<file path="config.mk">
export PLATFORM = ihp-sg13g2
export DESIGN_NAME = card_deal_ctrl
export DESIGN_NICKNAME = d
export VERILOG_FILES = /design/src/rtl/card_pkg.sv /design/src/rtl/rr_seat_counter.sv /design/src/rtl/card_deal_ctrl.sv
export SDC_FILE = /design/constraint.sdc
export NUM_CORES = 1
export LEC_CHECK = 0
export BUFFER_PORTS_ARGS = -buffer_cell sg13g2_buf_4
export CAP_MARGIN = 20
export CORE_MARGIN = 24
export CORE_UTILIZATION = 45
export CTS_BUF_LIST = sg13g2_buf_8
export DETAILED_ROUTE_END_ITERATION = 10
export PLACE_DENSITY_LB_ADDON = 0.2
export SETUP_SLACK_MARGIN = 0.4
export SLEW_MARGIN = 20
export SYNTH_ARGS = -nofsm -noshare
export SYNTH_HDL_FRONTEND = slang
export SYNTH_SLANG_ARGS = --single-unit
</file>
<file path="constraint.sdc">
create_clock -name clk -period 1.3 [get_ports clk]
set_input_delay 0.26 -clock clk [delete_from_list [all_inputs] [get_ports clk]]
set_output_delay 0.26 -clock clk [all_outputs]
set_load 0.05 [all_outputs]
</file>
<file path="src/rtl/card_pkg.sv">
// Shared types and helpers for the card dealer and the game-rule FSM that reads its hands.
package card_pkg;

    localparam int CARD_W_DEFAULT = 6;
    localparam int MAX_PLAYERS    = 8;

    typedef enum logic [1:0] {
        ST_IDLE = 2'd0,
        ST_BURN = 2'd1,
        ST_DEAL = 2'd2,
        ST_DONE = 2'd3
    } deal_state_t;

    // Bit offset of seat p, slot k inside the flattened hands vector.
    function automatic int seat_slot_lsb(input int p, input int k,
                                         input int cards_per_hand, input int card_w);
        return (p * cards_per_hand + k) * card_w;
    endfunction

endpackage

</file>
<file path="src/rtl/rr_seat_counter.sv">
// Round-robin seat/slot counter: seat advances per card, slot advances when the seat wraps.
module rr_seat_counter #(
    parameter int NUM_PLAYERS    = 2,
    parameter int CARDS_PER_HAND = 2,
    parameter int PW             = 1,
    parameter int SW             = 1
) (
    input  logic          clk,
    input  logic          reset,
    input  logic          clear,
    input  logic          advance,
    output logic [PW-1:0] cur_player,
    output logic [SW-1:0] slot,
    output logic          last_seat,
    output logic          last_slot
);

    logic [PW-1:0] r_player;
    logic [SW-1:0] r_slot;

    assign last_seat  = (r_player == PW'(NUM_PLAYERS - 1));
    assign last_slot  = (r_slot == SW'(CARDS_PER_HAND - 1));
    assign cur_player = r_player;
    assign slot       = r_slot;

    always_ff @(posedge clk or posedge reset) begin
        if (reset) begin
            r_player <= '0;
            r_slot   <= '0;
        end else if (clear) begin
            r_player <= '0;
            r_slot   <= '0;
        end else if (advance) begin
            if (last_seat) begin
                r_player <= '0;
                r_slot   <= last_slot ? '0 : r_slot + 1'b1;
            end else begin
                r_player <= r_player + 1'b1;
            end
        end
    end

endmodule

</file>
<file path="src/rtl/card_deal_ctrl.sv">
// Deals a valid/ready card stream round-robin into per-seat hands; flags each completed hand.
// CARD_DEAL_BURN_EN: discard the first card after start (BURN state) before dealing.
module card_deal_ctrl
    import card_pkg::*;
#(
    parameter int NUM_PLAYERS    = 2,
    parameter int CARDS_PER_HAND = 2,
    parameter int CARD_W         = CARD_W_DEFAULT,
    localparam int PW            = (NUM_PLAYERS > 1) ? $clog2(NUM_PLAYERS) : 1,
    localparam int HW            = NUM_PLAYERS * CARDS_PER_HAND * CARD_W
) (
    input  logic                   clk,
    input  logic                   reset,
    input  logic                   start,
    input  logic                   abort,
    input  logic                   card_valid,
    input  logic [CARD_W-1:0]      card_in,
    output logic                   card_ready,
    output logic [HW-1:0]          hands,
    output logic [NUM_PLAYERS-1:0] handed,
    output logic [PW-1:0]          cur_player,
    output logic                   busy,
    output logic                   deal_done
);

    localparam int SW = (CARDS_PER_HAND > 1) ? $clog2(CARDS_PER_HAND) : 1;
`ifdef CARD_DEAL_BURN_EN
    localparam deal_state_t START_STATE = ST_BURN;
`else
    localparam deal_state_t START_STATE = ST_DEAL;
`endif

    deal_state_t             r_state, w_next;
    logic [HW-1:0]           r_hands;
    logic [NUM_PLAYERS-1:0]  r_handed;
    logic                    r_deal_done;
    logic                    w_clear, w_busy, w_xfer, w_advance;
    logic [PW-1:0]           w_cur_player;
    logic [SW-1:0]           w_slot;
    logic                    w_last_seat, w_last_slot;

    assign w_busy    = (r_state == ST_BURN) || (r_state == ST_DEAL);
    assign w_xfer    = card_valid && w_busy;
    assign w_advance = w_xfer && (r_state == ST_DEAL) && !abort;

    rr_seat_counter #(
        .NUM_PLAYERS    (NUM_PLAYERS),
        .CARDS_PER_HAND (CARDS_PER_HAND),
        .PW             (PW),
        .SW             (SW)
    ) u_seat_cnt (
        .clk        (clk),
        .reset      (reset),
        .clear      (w_clear),
        .advance    (w_advance),
        .cur_player (w_cur_player),
        .slot       (w_slot),
        .last_seat  (w_last_seat),
        .last_slot  (w_last_slot)
    );

    always_ff @(posedge clk or posedge reset) begin
        if (reset) r_state <= ST_IDLE;
        else       r_state <= w_next;
    end

    // abort outranks start and any transfer, including the final one.
    always_comb begin
        w_next  = r_state;
        w_clear = 1'b0;
        if (abort) begin
            w_next  = ST_IDLE;
            w_clear = 1'b1;
        end else begin
            case (r_state)
                ST_IDLE, ST_DONE: if (start) begin
                    w_next  = START_STATE;
                    w_clear = 1'b1;
                end
                ST_BURN: if (w_xfer) w_next = ST_DEAL;
                ST_DEAL: if (w_xfer && w_last_seat && w_last_slot) w_next = ST_DONE;
                default: w_next = ST_IDLE;
            endcase
        end
    end

    always_ff @(posedge clk or posedge reset) begin
        if (reset) begin
            r_hands     <= '0;
            r_handed    <= '0;
            r_deal_done <= 1'b0;
        end else begin
            r_deal_done <= w_advance && w_last_seat && w_last_slot;
            if (w_clear) begin
                r_hands  <= '0;
                r_handed <= '0;
            end else if (w_advance) begin
                for (int p = 0; p < NUM_PLAYERS; p++) begin
                    if (int'(w_cur_player) == p) begin
                        if (w_last_slot) r_handed[p] <= 1'b1;
                        for (int k = 0; k < CARDS_PER_HAND; k++) begin
                            if (int'(w_slot) == k)
                                r_hands[seat_slot_lsb(p, k, CARDS_PER_HAND, CARD_W) +: CARD_W] <= card_in;
                        end
                    end
                end
            end
        end
    end

    assign card_ready = w_busy;
    assign busy       = w_busy;
    assign hands      = r_hands;
    assign handed     = r_handed;
    assign cur_player = w_cur_player;
    assign deal_done  = r_deal_done;

endmodule

</file>
Word-level counts from Yosys, hierarchy flattened
Cells that the tools add are included.
{"block": "totals", "register_bits": 31, "latchBits": 0, "ramBits": 0, "romBits": 0, "output_inout_bits": 30, "wordCells": 66, "n_memories": 0}
{"block": "classes", "addsub": 2, "mul": 0, "n_div": 0, "order_cmp": 0, "n_eq_ne": 8, "shift": 0, "mux": 26, "bitwise": 0, "reduce_logical": 20}
{"operator": "2-to-1 mux 24 bit", "n": 2}
{"operator": "2-to-1 mux 12 bit", "n": 2}
{"operator": "AND reduction 3 bit", "n": 5}
{"operator": "2-to-1 mux 1 bit", "n": 13}
{"operator": "2-to-1 mux 2 bit", "n": 6}
{"operator": "2-to-1 mux 6 bit", "n": 2}
{"operator": "logical AND 1 bit", "n": 7}
{"operator": "inequality test 3 bit (second input constant)", "n": 2}
{"operator": "one-hot mux 2 bit (3 select lines)", "n": 1}
{"operator": "nonzero test 2 bit", "n": 3}
{"operator": "equality test 2 bit (second input constant)", "n": 2}
{"operator": "inequality test 2 x 1 -> 1 bit (second input constant)", "n": 2}
{"operator": "inequality test 3 x 2 -> 1 bit (second input constant)", "n": 1}
{"operator": "adder 1 bit (second input constant)", "n": 2}
{"operator": "equality test 2 x 1 -> 1 bit (second input constant)", "n": 1}
{"operator": "zero test 2 bit", "n": 1}
{"operator": "AND reduction 2 bit", "n": 1}
{"operator": "OR reduction 2 bit", "n": 1}
{"operator": "zero test 1 bit", "n": 1}
{"operator": "logical OR 1 bit", "n": 1}

Logic depth before layout (Yosys ltp)
Gate-level depths: netlist (run 1).
{"block": "logic_depth", "word_depth": 8, "ltp_mapped": 4, "mapped_depth_nobuf": 4}

Cells and area by module
A second synthesis (run 1) with hierarchy kept.
{"block": "unflattened", "cells_unflattened": 147, "hier_area_um2": 2512.9}
{"mod": "card_deal_ctrl", "instances": 1, "cells_per_inst": 136, "area_each_um2": 2327.9, "seq_area_each_um2": 1420.7}
{"mod": "rr_seat_counter", "instances": 1, "cells_per_inst": 11, "area_each_um2": 185.1, "seq_area_each_um2": 98.0}

Worst setup path before layout (run 1)
Ideal clock, no wire load.
{"block": "synth_timing", "path_type": "flip-flop to flip-flop", "start": "register u_seat_cnt.r_player (netlist: u_seat_cnt.cur_player)", "end": "register r_hands[18] (netlist: hands[18])", "setup_time_ns": 0.117, "t_arrival_ns": 1.127, "path_slack_ns": 0.056, "path_stages_with_launch": 5, "n_path_buf": 0, "synth_period_minus_slack_ns": 1.244, "cell_sequence": "dfrbpq_1 -> nand2_1 -> nor4_2 -> mux2_1 -> and2_1"}
{"block": "synth_via", "elab_chain_len": 2}
{"element": "from (decl)", "line": "rr_seat_counter.sv:18", "text": "logic [PW-1:0] r_player;"}
{"element": "from (signal assigned)", "line": "rr_seat_counter.sv:38", "text": "r_player <= r_player + 1'b1;"}
{"element": "nonzero test 2 bit (no line)"}
{"element": "AND reduction 3 bit (no line)"}
{"element": "to (signal, indexed assignment)", "line": "card_deal_ctrl.sv:103", "text": "r_hands[seat_slot_lsb(p, k, CARDS_PER_HAND, CARD_W) +: CARD_W] <= card_in;"}
{"element": "to (decl)", "line": "card_deal_ctrl.sv:34", "text": "logic [HW-1:0] r_hands;"}
No other way between the ends.
A chain may end at the register's enable or synchronous reset.

Worst setup path after layout (run 1)
{"block": "layout_timing", "start": "register r_state[0]", "end": "register r_hands[13] (netlist: hands[13])"}
{"block": "layout_via", "elab_chain_len": 7, "word_cells_on_any_way": 16, "cone_classes": "4 x eq/ne; 3 x mux; 9 x reduce/logical"}
{"element": "from (decl)", "line": "card_deal_ctrl.sv:33", "text": "deal_state_t r_state, w_next;"}
{"element": "from (signal assigned)", "line": "card_deal_ctrl.sv:64", "text": "else r_state <= w_next;"}
{"element": "branches (longest 7 deep; another with AND reduction 3 bit)"}
Several ways; the timed one is not identified.

==> results of run 1 <==
## registers in the layout, summed over array words and instances (netlist names)
signal and cells:
r_state 2, handed 2, u_seat_cnt.cur_player 1, deal_done 1
u_seat_cnt.last_slot 1, hands 24
## per-stage QoR
stage | hold slack [ps] | setup WS [ps] | utilization | power, mW | area [µm²]
2_1_floorplan | 297 | 166 | - | 1.38 | 2500
3_3_place_gp | 289 | 142 | 0.590 | 1.43 | 3130
3_5_place_dp | 293 | 108 | 0.590 | 1.44 | 3130
4_1_cts | 261 | 330 | 0.669 | 2.27 | 3550
5_1_grt | 258 | 262 | 0.676 | 2.33 | 3590
6_report | 270 | 313 | 0.676 | 2.27 | 3590
## cells in the final DEF (no fill, tap or decap), types with 3 or more instances in the layout
master and n:
nand2_1 7, inv_1 18, buf_2 6, and2_1 19, a21oi_1 4, nor4_2 3
mux2_1 12, dfrbpq_2 4, a21o_1 7, buf_8 12, buf_1 15, o21ai_1 9
dfrbpq_1 27, buf_4 41
## timing repair
item	CTS	global route
setup buffers	11	3
gates resized for setup	18	4
endpoints found under the setup margin	29	28
pin swaps	12	2
## critical path, stage by stage (launching register included)
cell and delay, ps:
dfrbpq_2 190, nand2b_2 150, nor4_2 130, buf_4 160, mux2_1 170, and2_1 80
## per-layer routing
metal	track usage	vias to the layer above
Metal5	0	-
Metal4	0	0
Metal3	0.0828	21
Metal2	0.139	514
Metal1	-	587
## worst min-delay path by stage
stage                                         to  slack, ps
2_1_floorplan             r_state[1]$_DFFE_PP0P_        300
3_3_place_gp                hands[4]$_DFFE_PP0P_        290
3_5_place_dp                hands[4]$_DFFE_PP0P_        290
4_1_cts        u_seat_cnt.cur_player$_DFFE_PP0P_        260
5_1_grt                     hands[4]$_DFFE_PP0P_        260
6_report       u_seat_cnt.cur_player$_DFFE_PP0P_        270
## where the power goes
group / total, mW / switching [mW] / internal [mW]
registers: 1.31 / 0.00593 / 1.31
clock network: 0.816 / 0.292 / 0.523
logic: 0.141 / 0.0821 / 0.0584
total: 2.27 / 0.380 / 1.89
## cell type report
type | count | area, µm²
Clock buffer | 9 | 212
Fill cell | 243 | 1720
Sequential cell | 31 | 1530
Timing Repair Buffer | 65 | 829
Clock inverter | 7 | 38.1
Inverter | 13 | 74.4
Multi-Input combinational cell | 77 | 911
## kinds of logic after synthesis
group / Yosys count / share of synthesized area
buffers and inverters: 16 / 0.0373
multiplexers: 12 / 0.0877
AO/OA/AOI/OAI: 21 / 0.0891
flip-flops: 31 / 0.611
AND/OR/NAND/NOR: 41 / 0.157
XOR/XNOR: 3 / 0.0175
==> key figures, run 1 <==
Run status
  – Status: finished, final reports clean

Place
  – Routability cong.: 0.496
  – Placed Instances: 172
  – Input/output buffers: 40
  – Detailed Place HPWL: 4.03 mm

Logic synthesis
  – Number of synthesized register bits: 31
  – Main flop type after synthesis: dfrbpq_1
  – Synth area leader: dfrbpq_1
  – Sequential-to-total area share from yosys stat: 0.611
  – Distinct cell type count after synthesis: 21
  – Post-Synthesis Cells: 124
  – Post-Syn Nets: between 100 and 150
  – Yosys warning count: 1
  – Post-synth top cells: 31 x dfrbpq_1, 19 x and2_1, 13 x inv_1
  – Count leader, synth: dfrbpq_1
  – Post-Syn Area: 2480 µm²
  – Synth top area share: 0.611
  – Synth top area cells: dfrbpq_1 61%, mux2_1 8.8%, and2_1 6.9%
  – Post-Synthesis Mean Instance Area: between 20 and 25 µm²

Global route
  – Gr usage total: 0.0538
  – Vias in the first global route: 1,185
  – First-pass GRT wire length: between 8 and 9 mm
  – Largest net degree at the start of global routing: 9
  – Initial antenna violation count: 0
  – GRT Residual Overflow: 0

STA
  – Setup violators final: 0
  – Max-slew headroom: 0.909
  – Pins Over Slew Limit: 0
  – Period utilisation layout: 0.759
  – Final Hold Viols: 0
  – Worst-Margin Slew: 229 ps
  – RSZ-0062 raised after global routing: yes
  – Fin Setup TNS: 0 ps
  – Pins over their fanout limit: 0
  – Clock skew: 4.56 ps
  – Crit path time final: about 1000 ps
  – Achievable Freq: 1010 MHz

Layout
  – Fin cells: just over 200
  – Antenna cells: 0
  – Layout Nets: 208
  – Area Growth Syn to Fin: 44.6%
  – Fraction of layout cells with a size suffix above 1: 0.371

Drt
  – DRT Wirelength: 5.50 mm
  – DRC: 0
  – Via count: 1,122
  – Wirelength per Cell: 27.2 µm
  – DRT iter0 DRCs: 65
  – Antenna-violating nets left: 0
  – Via density: 5.55
  – Metal2 WL: 3.03 mm
  – WL Metal3: 2.35 mm
  – DR pass1 iterations: 4
  – Routed wl Metal4: 124 µm
  – Highest metal used: Metal4

Worst setup path
  – Worst reg-to-reg setup slack: approximately 310 ps
  – RR Endpoint: hands[13]$_DFFE_PP0P_
  – CP max FO: 6
  – Crit path from: r_state[0]$_DFFE_PP0P_
  – RR Startpoint: r_state[0]$_DFFE_PP0P_
  – Worst Path Arrival: between 1000 and 1500 ps
  – Setup CP Type: reg2reg
  – Worst EP required: between 1000 and 1500 ps
  – Worst reg2reg path depth: 5
  – Critical Path End Type: register
  – CP startpoint kind: register
  – Critical path endpoint: hands[13]$_DFFE_PP0P_

Clock tree
  – # H-tree levels: 3
  – Worst-Skew Late Latency: 170 ps
  – TritonCTS clock tree: done
  – Cts bufs inserted: 9
  – CTS Hold Bufs: 0
  – Worst-path clk slew: 30 ps
  – Root buf cell: buf_8
  – CTS Buffer Depth: 2
  – Clk sinks: 31

Pwr
  – Maximum vdd drop: 7.83 mV
  – Pleak: 140 nW
  – P per Cell Area: 632 nW/µm²

Die
  – Die Ht: 122 µm
  – Core area: approximately 5300 µm²
  – Io pins: 41
  – Starting Density: 0.468
  – Tap cells: 0
  – Die width: 122 µm
  – Rows: 19
  – DIE AREA: 15,000 µm²

Min path
  – Tightest Hold Check Type: in2reg
  – Hold Path Stages: 2
  – Hold path start: abort

Job
  – Maxcap violations: 0
Note: power is estimated with default switching activity, not from simulation.
==> run 2, diff against run 1 <==
==> constraint.sdc (replaced) <==
create_clock -name clk -period 0.88 [get_ports clk]
set_input_delay 0.176 -clock clk [delete_from_list [all_inputs] [get_ports clk]]
set_output_delay 0.176 -clock clk [all_outputs]
set_load 0.05 [all_outputs]
==> run 2 against run 1 <==
Register-to-register slack worse by 540 ps. Power up 52%. Clock power up 47%. Combinational power up 120%. Sequential share of layout area down 6.7 points. Via count up 20%. The run now ends with setup timing unresolved. Largest power group unchanged. Cell area up 22%. Global-route usage up 0.46 points.
==> key figures, run 2 (synthesized netlist as in run 1, its figures left out) <==
Run status
  – Status: finished with violations
  – Failing checks: setup timing

Place
  – Placed Instances: 195
  – Input/output buffers: 40
  – Routability cong.: 0.485
  – Detailed Place HPWL: between 4 and 5 mm

Pwr
  – Pleak: around 120 nW
  – Maximum vdd drop: a little over 10 mV
  – P per Cell Area: 786 nW/µm²
  – Overall power: roughly 3.5 mW

Drt
  – DRT iter0 DRCs: 111
  – Via density: 5.57
  – Wirelength per Cell: 27.7 µm
  – Antenna-violating nets left: 0
  – DRC: 0
  – Via count: 1,342
  – Metal2 WL: 3.58 mm
  – DRT Wirelength: 6.69 mm
  – Routed wl Metal4: 323 µm
  – DR pass1 iterations: 4
  – WL Metal3: 2.77 mm

Worst setup path
  – Critical Path End Type: register
  – Crit path max-delay cell type: dfrbpq_2
  – Kind of cell adding the most delay to the critical path: simple AND/OR/NAND/NOR gates
  – Critical Path, Cell by Cell: buf_1, nand2b_1, nor4_1, buf_2, nand2_1, o21ai_1
  – Worst reg-to-reg setup slack: -230 ps
  – CP bufs+invs: 2
  – CP startpoint kind: register
  – CP max FO: 6
  – CP peak stage delay: 200 ps
  – Worst EP required: 890 ps
  – Setup CP Type: reg2reg
  – Worst Path Arrival: between 1000 and 1500 ps

STA
  – Clock skew: 3.54 ps
  – Min Hold Slack: 188 ps
  – Crit path time final: approximately 1100 ps
  – RSZ-0062 raised after global routing: yes
  – Period utilisation layout: 1.26
  – Achievable Freq: 905 MHz
  – Final Hold Viols: 0
  – Pins over their fanout limit: 0
  – Pins Over Slew Limit: 0
  – Worst-Margin Slew: 177 ps
  – PnR worst setup slack: -225 ps
  – Max-slew headroom: 0.929
  – Fin Setup TNS: -3710 ps
  – Setup violators final: 31

Die
  – Tap cells: 0
  – Starting Density: 0.468
  – Core area: 5310 µm²
  – Io pins: 41
  – Die width: 122 µm
  – Die Ht: roughly 120 µm
  – DIE AREA: 15,000 µm²
  – Rows: 19

Layout
  – Max FFs per register: 24
  – Area Growth Syn to Fin: 76.8%
  – Commonest non-fill, non-tap cells in the layout: 49 x buf_8, 41 x buf_1, 29 x dfrbpq_2
  – Antenna cells: 0
  – Fin cells: 241
  – Fraction of layout cells with a size suffix above 1: 0.473
  – Commonest non-fill, non-tap cell in the layout: buf_8
  – Layout Nets: 248
  – Fin util: 0.827

Clock tree
  – # H-tree levels: 3
  – Worst-path clk slew: 20 ps
  – Worst-Skew Late Latency: approximately 170 ps
  – CTS Buffer Depth: 2
  – Cts bufs inserted: 9
  – TritonCTS clock tree: done
  – Clk sinks: 31
  – Root buf cell: buf_8

Job
  – Maxcap violations: 0

Global route
  – Initial antenna violation count: 0
  – First-pass GRT wire length: about 9 mm
  – Largest net degree at the start of global routing: 9
  – Vias in the first global route: 1,344
  – Gr usage total: 0.0584
  – GRT Residual Overflow: 0

Min path
  – Tightest Hold Check Type: in2reg
[run 2: stage by stage]
step / setup WS [ps] / area [µm²]
global placement: -121 / 3370
global route: -276 / 4390
CTS: -96.8 / 4130
detailed placement: -133 / 3370
finish: -225 / 4390
floorplan: -253 / 2500
[run 2: worst min-delay path: cells and delay by family]
family,cells,cell delay (ps)
AO/OA/AOI/OAI,1,40
buffers and inverters,1,70
AND/OR/NAND/NOR,1,30
[run 2: final timing paths]
kind / start / to / cells after the start
setup / recovery: u_seat_cnt.cur_player$_DFFE_PP0P_ / hands[3]$_DFFE_PP0P_ / 6
hold / removal: card_in[2] / hands[2]$_DFFE_PP0P_ / 3
setup reg to reg: u_seat_cnt.cur_player$_DFFE_PP0P_ / hands[3]$_DFFE_PP0P_ / 6
hold reg to reg: handed[1]$_DFFE_PP0P_ / handed[1]$_DFFE_PP0P_ / 2
max in group asynchronous: reset / hands[8]$_DFFE_PP0P_ / 3
min in group asynchronous: reset / hands[19]$_DFFE_PP0P_ / 2
[run 2: layout make-up]
cell class / count / area, µm²
Sequential cell: 31 / 1570
Clock inverter: 6 / 32.7
Clock buffer: 9 / 212
Multi-Input combinational cell: 77 / 907
Timing Repair Buffer: 105 / 1590
Inverter: 13 / 78.0
Fill cell: 173 / 916
[run 2: metal layers]
metal / GRT usage / vias to the layer above / part of all wire
Metal1: - / 667 / -
Metal2: 0.150 / 620 / 0.54
Metal3: 0.0907 / 53 / 0.41
Metal4: 0 / 2 / 0.048
Metal5: 0 / - / 0.0024
[run 2: repair_timing]
item / CTS / global route
pin swaps: 17 / 9
hold buffers: 0 / 0
cloned: 0 / 0
setup endpoints to repair: 69 / 61
resized for setup: 66 / 18
setup buffers: 17 / 14
[run 2: where the power goes]
part	internal, mW	switching (mW)
clock	0.770	0.432
sequential	1.94	0.00906
combinational	0.160	0.145
total	2.87	0.586
==> run 3, diff against run 2 <==
--- a/config.mk
+++ b/config.mk
@@ -11,6 +11,7 @@
 export CORE_UTILIZATION = 45
 export CTS_BUF_LIST = sg13g2_buf_8
 export DETAILED_ROUTE_END_ITERATION = 10
+export MAX_ROUTING_LAYER = Metal4
 export PLACE_DENSITY_LB_ADDON = 0.2
 export SETUP_SLACK_MARGIN = 0.4
 export SLEW_MARGIN = 20
==> run 3 against run 2 <==
The flow still finishes with violations (setup timing). Critical endpoint unchanged. Clock skew hardly changed. Highest routed layer is now Metal4. Global-route usage is 2.3 points higher. Critical path depth stayed put.
==> key figures, run 3 (synthesized netlist as in run 1, its figures left out) <==
Global route
  – Metal2 global-route usage: 0.149
  – First-pass GRT wire length: just over 9 mm
  – Largest net degree at the start of global routing: 9
  – Vias in the first global route: 1,354
  – Layer with the highest usage: Metal2
  – GR Util Metal4: 0
  – GRT Residual Overflow: 0
  – Gr usage total: 0.0811
  – Initial antenna violation count: 0
  – Metal3 track demand over resource: 0.0912

Worst setup path
  – Critical Path End Type: register
  – CP bufs+invs: 2
  – RR Startpoint: u_seat_cnt.cur_player$_DFFE_PP0P_
  – RR Endpoint: hands[3]$_DFFE_PP0P_
  – Worst Path Arrival: about 1100 ps
  – CP peak stage delay: 200 ps
  – Critical Path, Cell by Cell: buf_1, nand2b_1, nor4_1, buf_2, nand2_1, o21ai_1
  – Worst EP required: 900 ps
  – Setup CP Type: reg2reg
  – Worst reg-to-reg setup slack: -180 ps
  – Crit path max-delay cell type: dfrbpq_2
  – CP max FO: 6
  – CP startpoint kind: register
  – Kind of cell adding the most delay to the critical path: simple AND/OR/NAND/NOR gates
  – Worst reg2reg path depth: 6

STA
  – RSZ-0062 raised after global routing: yes
  – Pins Over Slew Limit: 0
  – Fin Setup TNS: -3540 ps
  – Crit path time final: 1060 ps
  – PnR worst setup slack: -177 ps
  – Min Hold Slack: slightly below 200 ps
  – Worst-Margin Slew: roughly 180 ps
  – Max-slew headroom: 0.930
  – Final Hold Viols: 0
  – Period utilisation layout: 1.20
  – Clock skew: 3.60 ps
  – Pins over their fanout limit: 0
  – Achievable Freq: 946 MHz
  – Setup violators final: 31

Die
  – Io pins: just over 40
  – Core area: 5310 µm²
  – DIE AREA: 15,000 µm²
  – Starting Density: 0.468
  – Die width: 122 µm
  – Rows: 19
  – Tap cells: 0
  – Die Ht: 122 µm

Min path
  – Hold Path Stages: 3
  – Tightest Hold Check Type: in2reg
  – Hold path start: card_in[2]
  – Hold Path End: hands[2]$_DFFE_PP0P_

Pwr
  – Maximum vdd drop: between 10 and 15 mV
  – Sw frac: 0.169
  – Pint: ~2.9 mW
  – P per Cell Area: 786 nW/µm²
  – Clock Power Share: 0.348
  – Comb pwr share: 0.088
  – Net Switching: just under 0.6 mW
  – Overall power: approximately 3.5 mW
  – Sequential fraction of design power: 0.564
  – Pleak: 117 nW

Clock tree
  – Worst-path clk slew: about 20 ps
  – Clk sinks: 31
  – Root buf cell: buf_8
  – CTS Buffer Depth: 2
  – Cts bufs inserted: 9
  – TritonCTS clock tree: done
  – # H-tree levels: 3
  – Worst-Skew Late Latency: about 160 ps

Drt
  – Via count: 1,356
  – WL Metal3: 2.80 mm
  – Antenna-violating nets left: 0
  – DRC: 0
  – Via density: ~5.6
  – Metal2 WL: around 3.4 mm
  – Routed wl Metal4: 489 µm
  – DR pass1 iterations: 4
  – DRT Wirelength: approximately 6.7 mm
  – Wirelength per Cell: 27.6 µm
  – DRT iter0 DRCs: 94

Place
  – Detailed Place HPWL: 4.22 mm
  – Input/output buffers: 40
  – Routability cong.: approximately 0.60
  – Placed Instances: 195

Layout
  – Layout Nets: around 250
  – Max FFs per register: 24
  – Fin cells: 241
  – Fin util: 0.827
  – Commonest non-fill, non-tap cells in the layout: 49 x buf_8, 41 x buf_1, 29 x dfrbpq_2
  – Area Growth Syn to Fin: 76.8%
  – # fillers: 173
  – Commonest non-fill, non-tap cell in the layout: buf_8
  – Antenna cells: 0
  – Register Area: roughly 1600 µm²
  – Fraction of layout cells with a size suffix above 1: 0.473
  – Multi-input logic area: 907 µm²

Run status
  – Failing checks: setup timing
  – Status: finished with violations

Job
  – Maxcap violations: 0
run 3: worst register-to-register path, stage delays in order (launching register included):
cell      delay (ps)
dfrbpq_2         200
buf_1             90
nand2b_1         130
nor4_1           190
buf_2            160
nand2_1           90
o21ai_1           60
run 3: what timing repair did:
| action | 4_1_cts | 5_1_grt |
|---|---|---|
| hold buffers | 0 | 0 |
| endpoints found under the setup margin | 69 | 61 |
| gates resized for setup | 66 | 18 |
| pin swaps | 17 | 9 |
| setup buffers | 17 | 14 |
run 3: power groups by stage:
stage,clock [mW],combinational [mW],sequential [mW]
floorplan,0,0.0683,1.97
global placement,0,0.196,1.95
detailed placement,0,0.202,1.95
CTS,1.20,0.245,1.95
global route,1.27,0.324,1.95
finish,1.20,0.304,1.95
run 3: layout make-up:
type,instances,share of cell area
clock buffer,9,0.0483
clock inverter,6,0.00743
inverter,13,0.0178
multi-input combinational,77,0.207
sequential,31,0.358
timing repair buffer,105,0.362
run 3: how the worst max path moves through the flow:
| stage | end | cells past startpoint | slack, ps | start |
|---|---|---|---|---|
| 2_1_floorplan | hands[18]$_DFFE_PP0P_ | 4 | -250 | u_seat_cnt.cur_player$_DFFE_PP0P_ |
| 3_3_place_gp | hands[11]$_DFFE_PP0P_ | 7 | -120 | card_valid |
| 3_5_place_dp | hands[6]$_DFFE_PP0P_ | 7 | -130 | card_valid |
| 4_1_cts | busy | 5 | -100 | r_state[1]$_DFFE_PP0P_ |
| 5_1_grt | hands[3]$_DFFE_PP0P_ | 6 | -280 | u_seat_cnt.cur_player$_DFFE_PP0P_ |
| 6_report | hands[3]$_DFFE_PP0P_ | 6 | -180 | u_seat_cnt.cur_player$_DFFE_PP0P_ |
run 3: per-stage QoR:
| stage | setup WS, ps | instance area (µm²) |
|---|---|---|
| global route | -276 | 4390 |
| CTS | -96.8 | 4130 |
| global placement | -121 | 3370 |
| floorplan | -253 | 2500 |
| detailed placement | -133 | 3370 |
| finish | -177 | 4390 |
run 3: layer usage:
layer,part of all wire,up-vias
Metal2,0.51,618
Metal1,-,670
Metal3,0.42,68
Metal5,0,-
Metal4,0.073,0
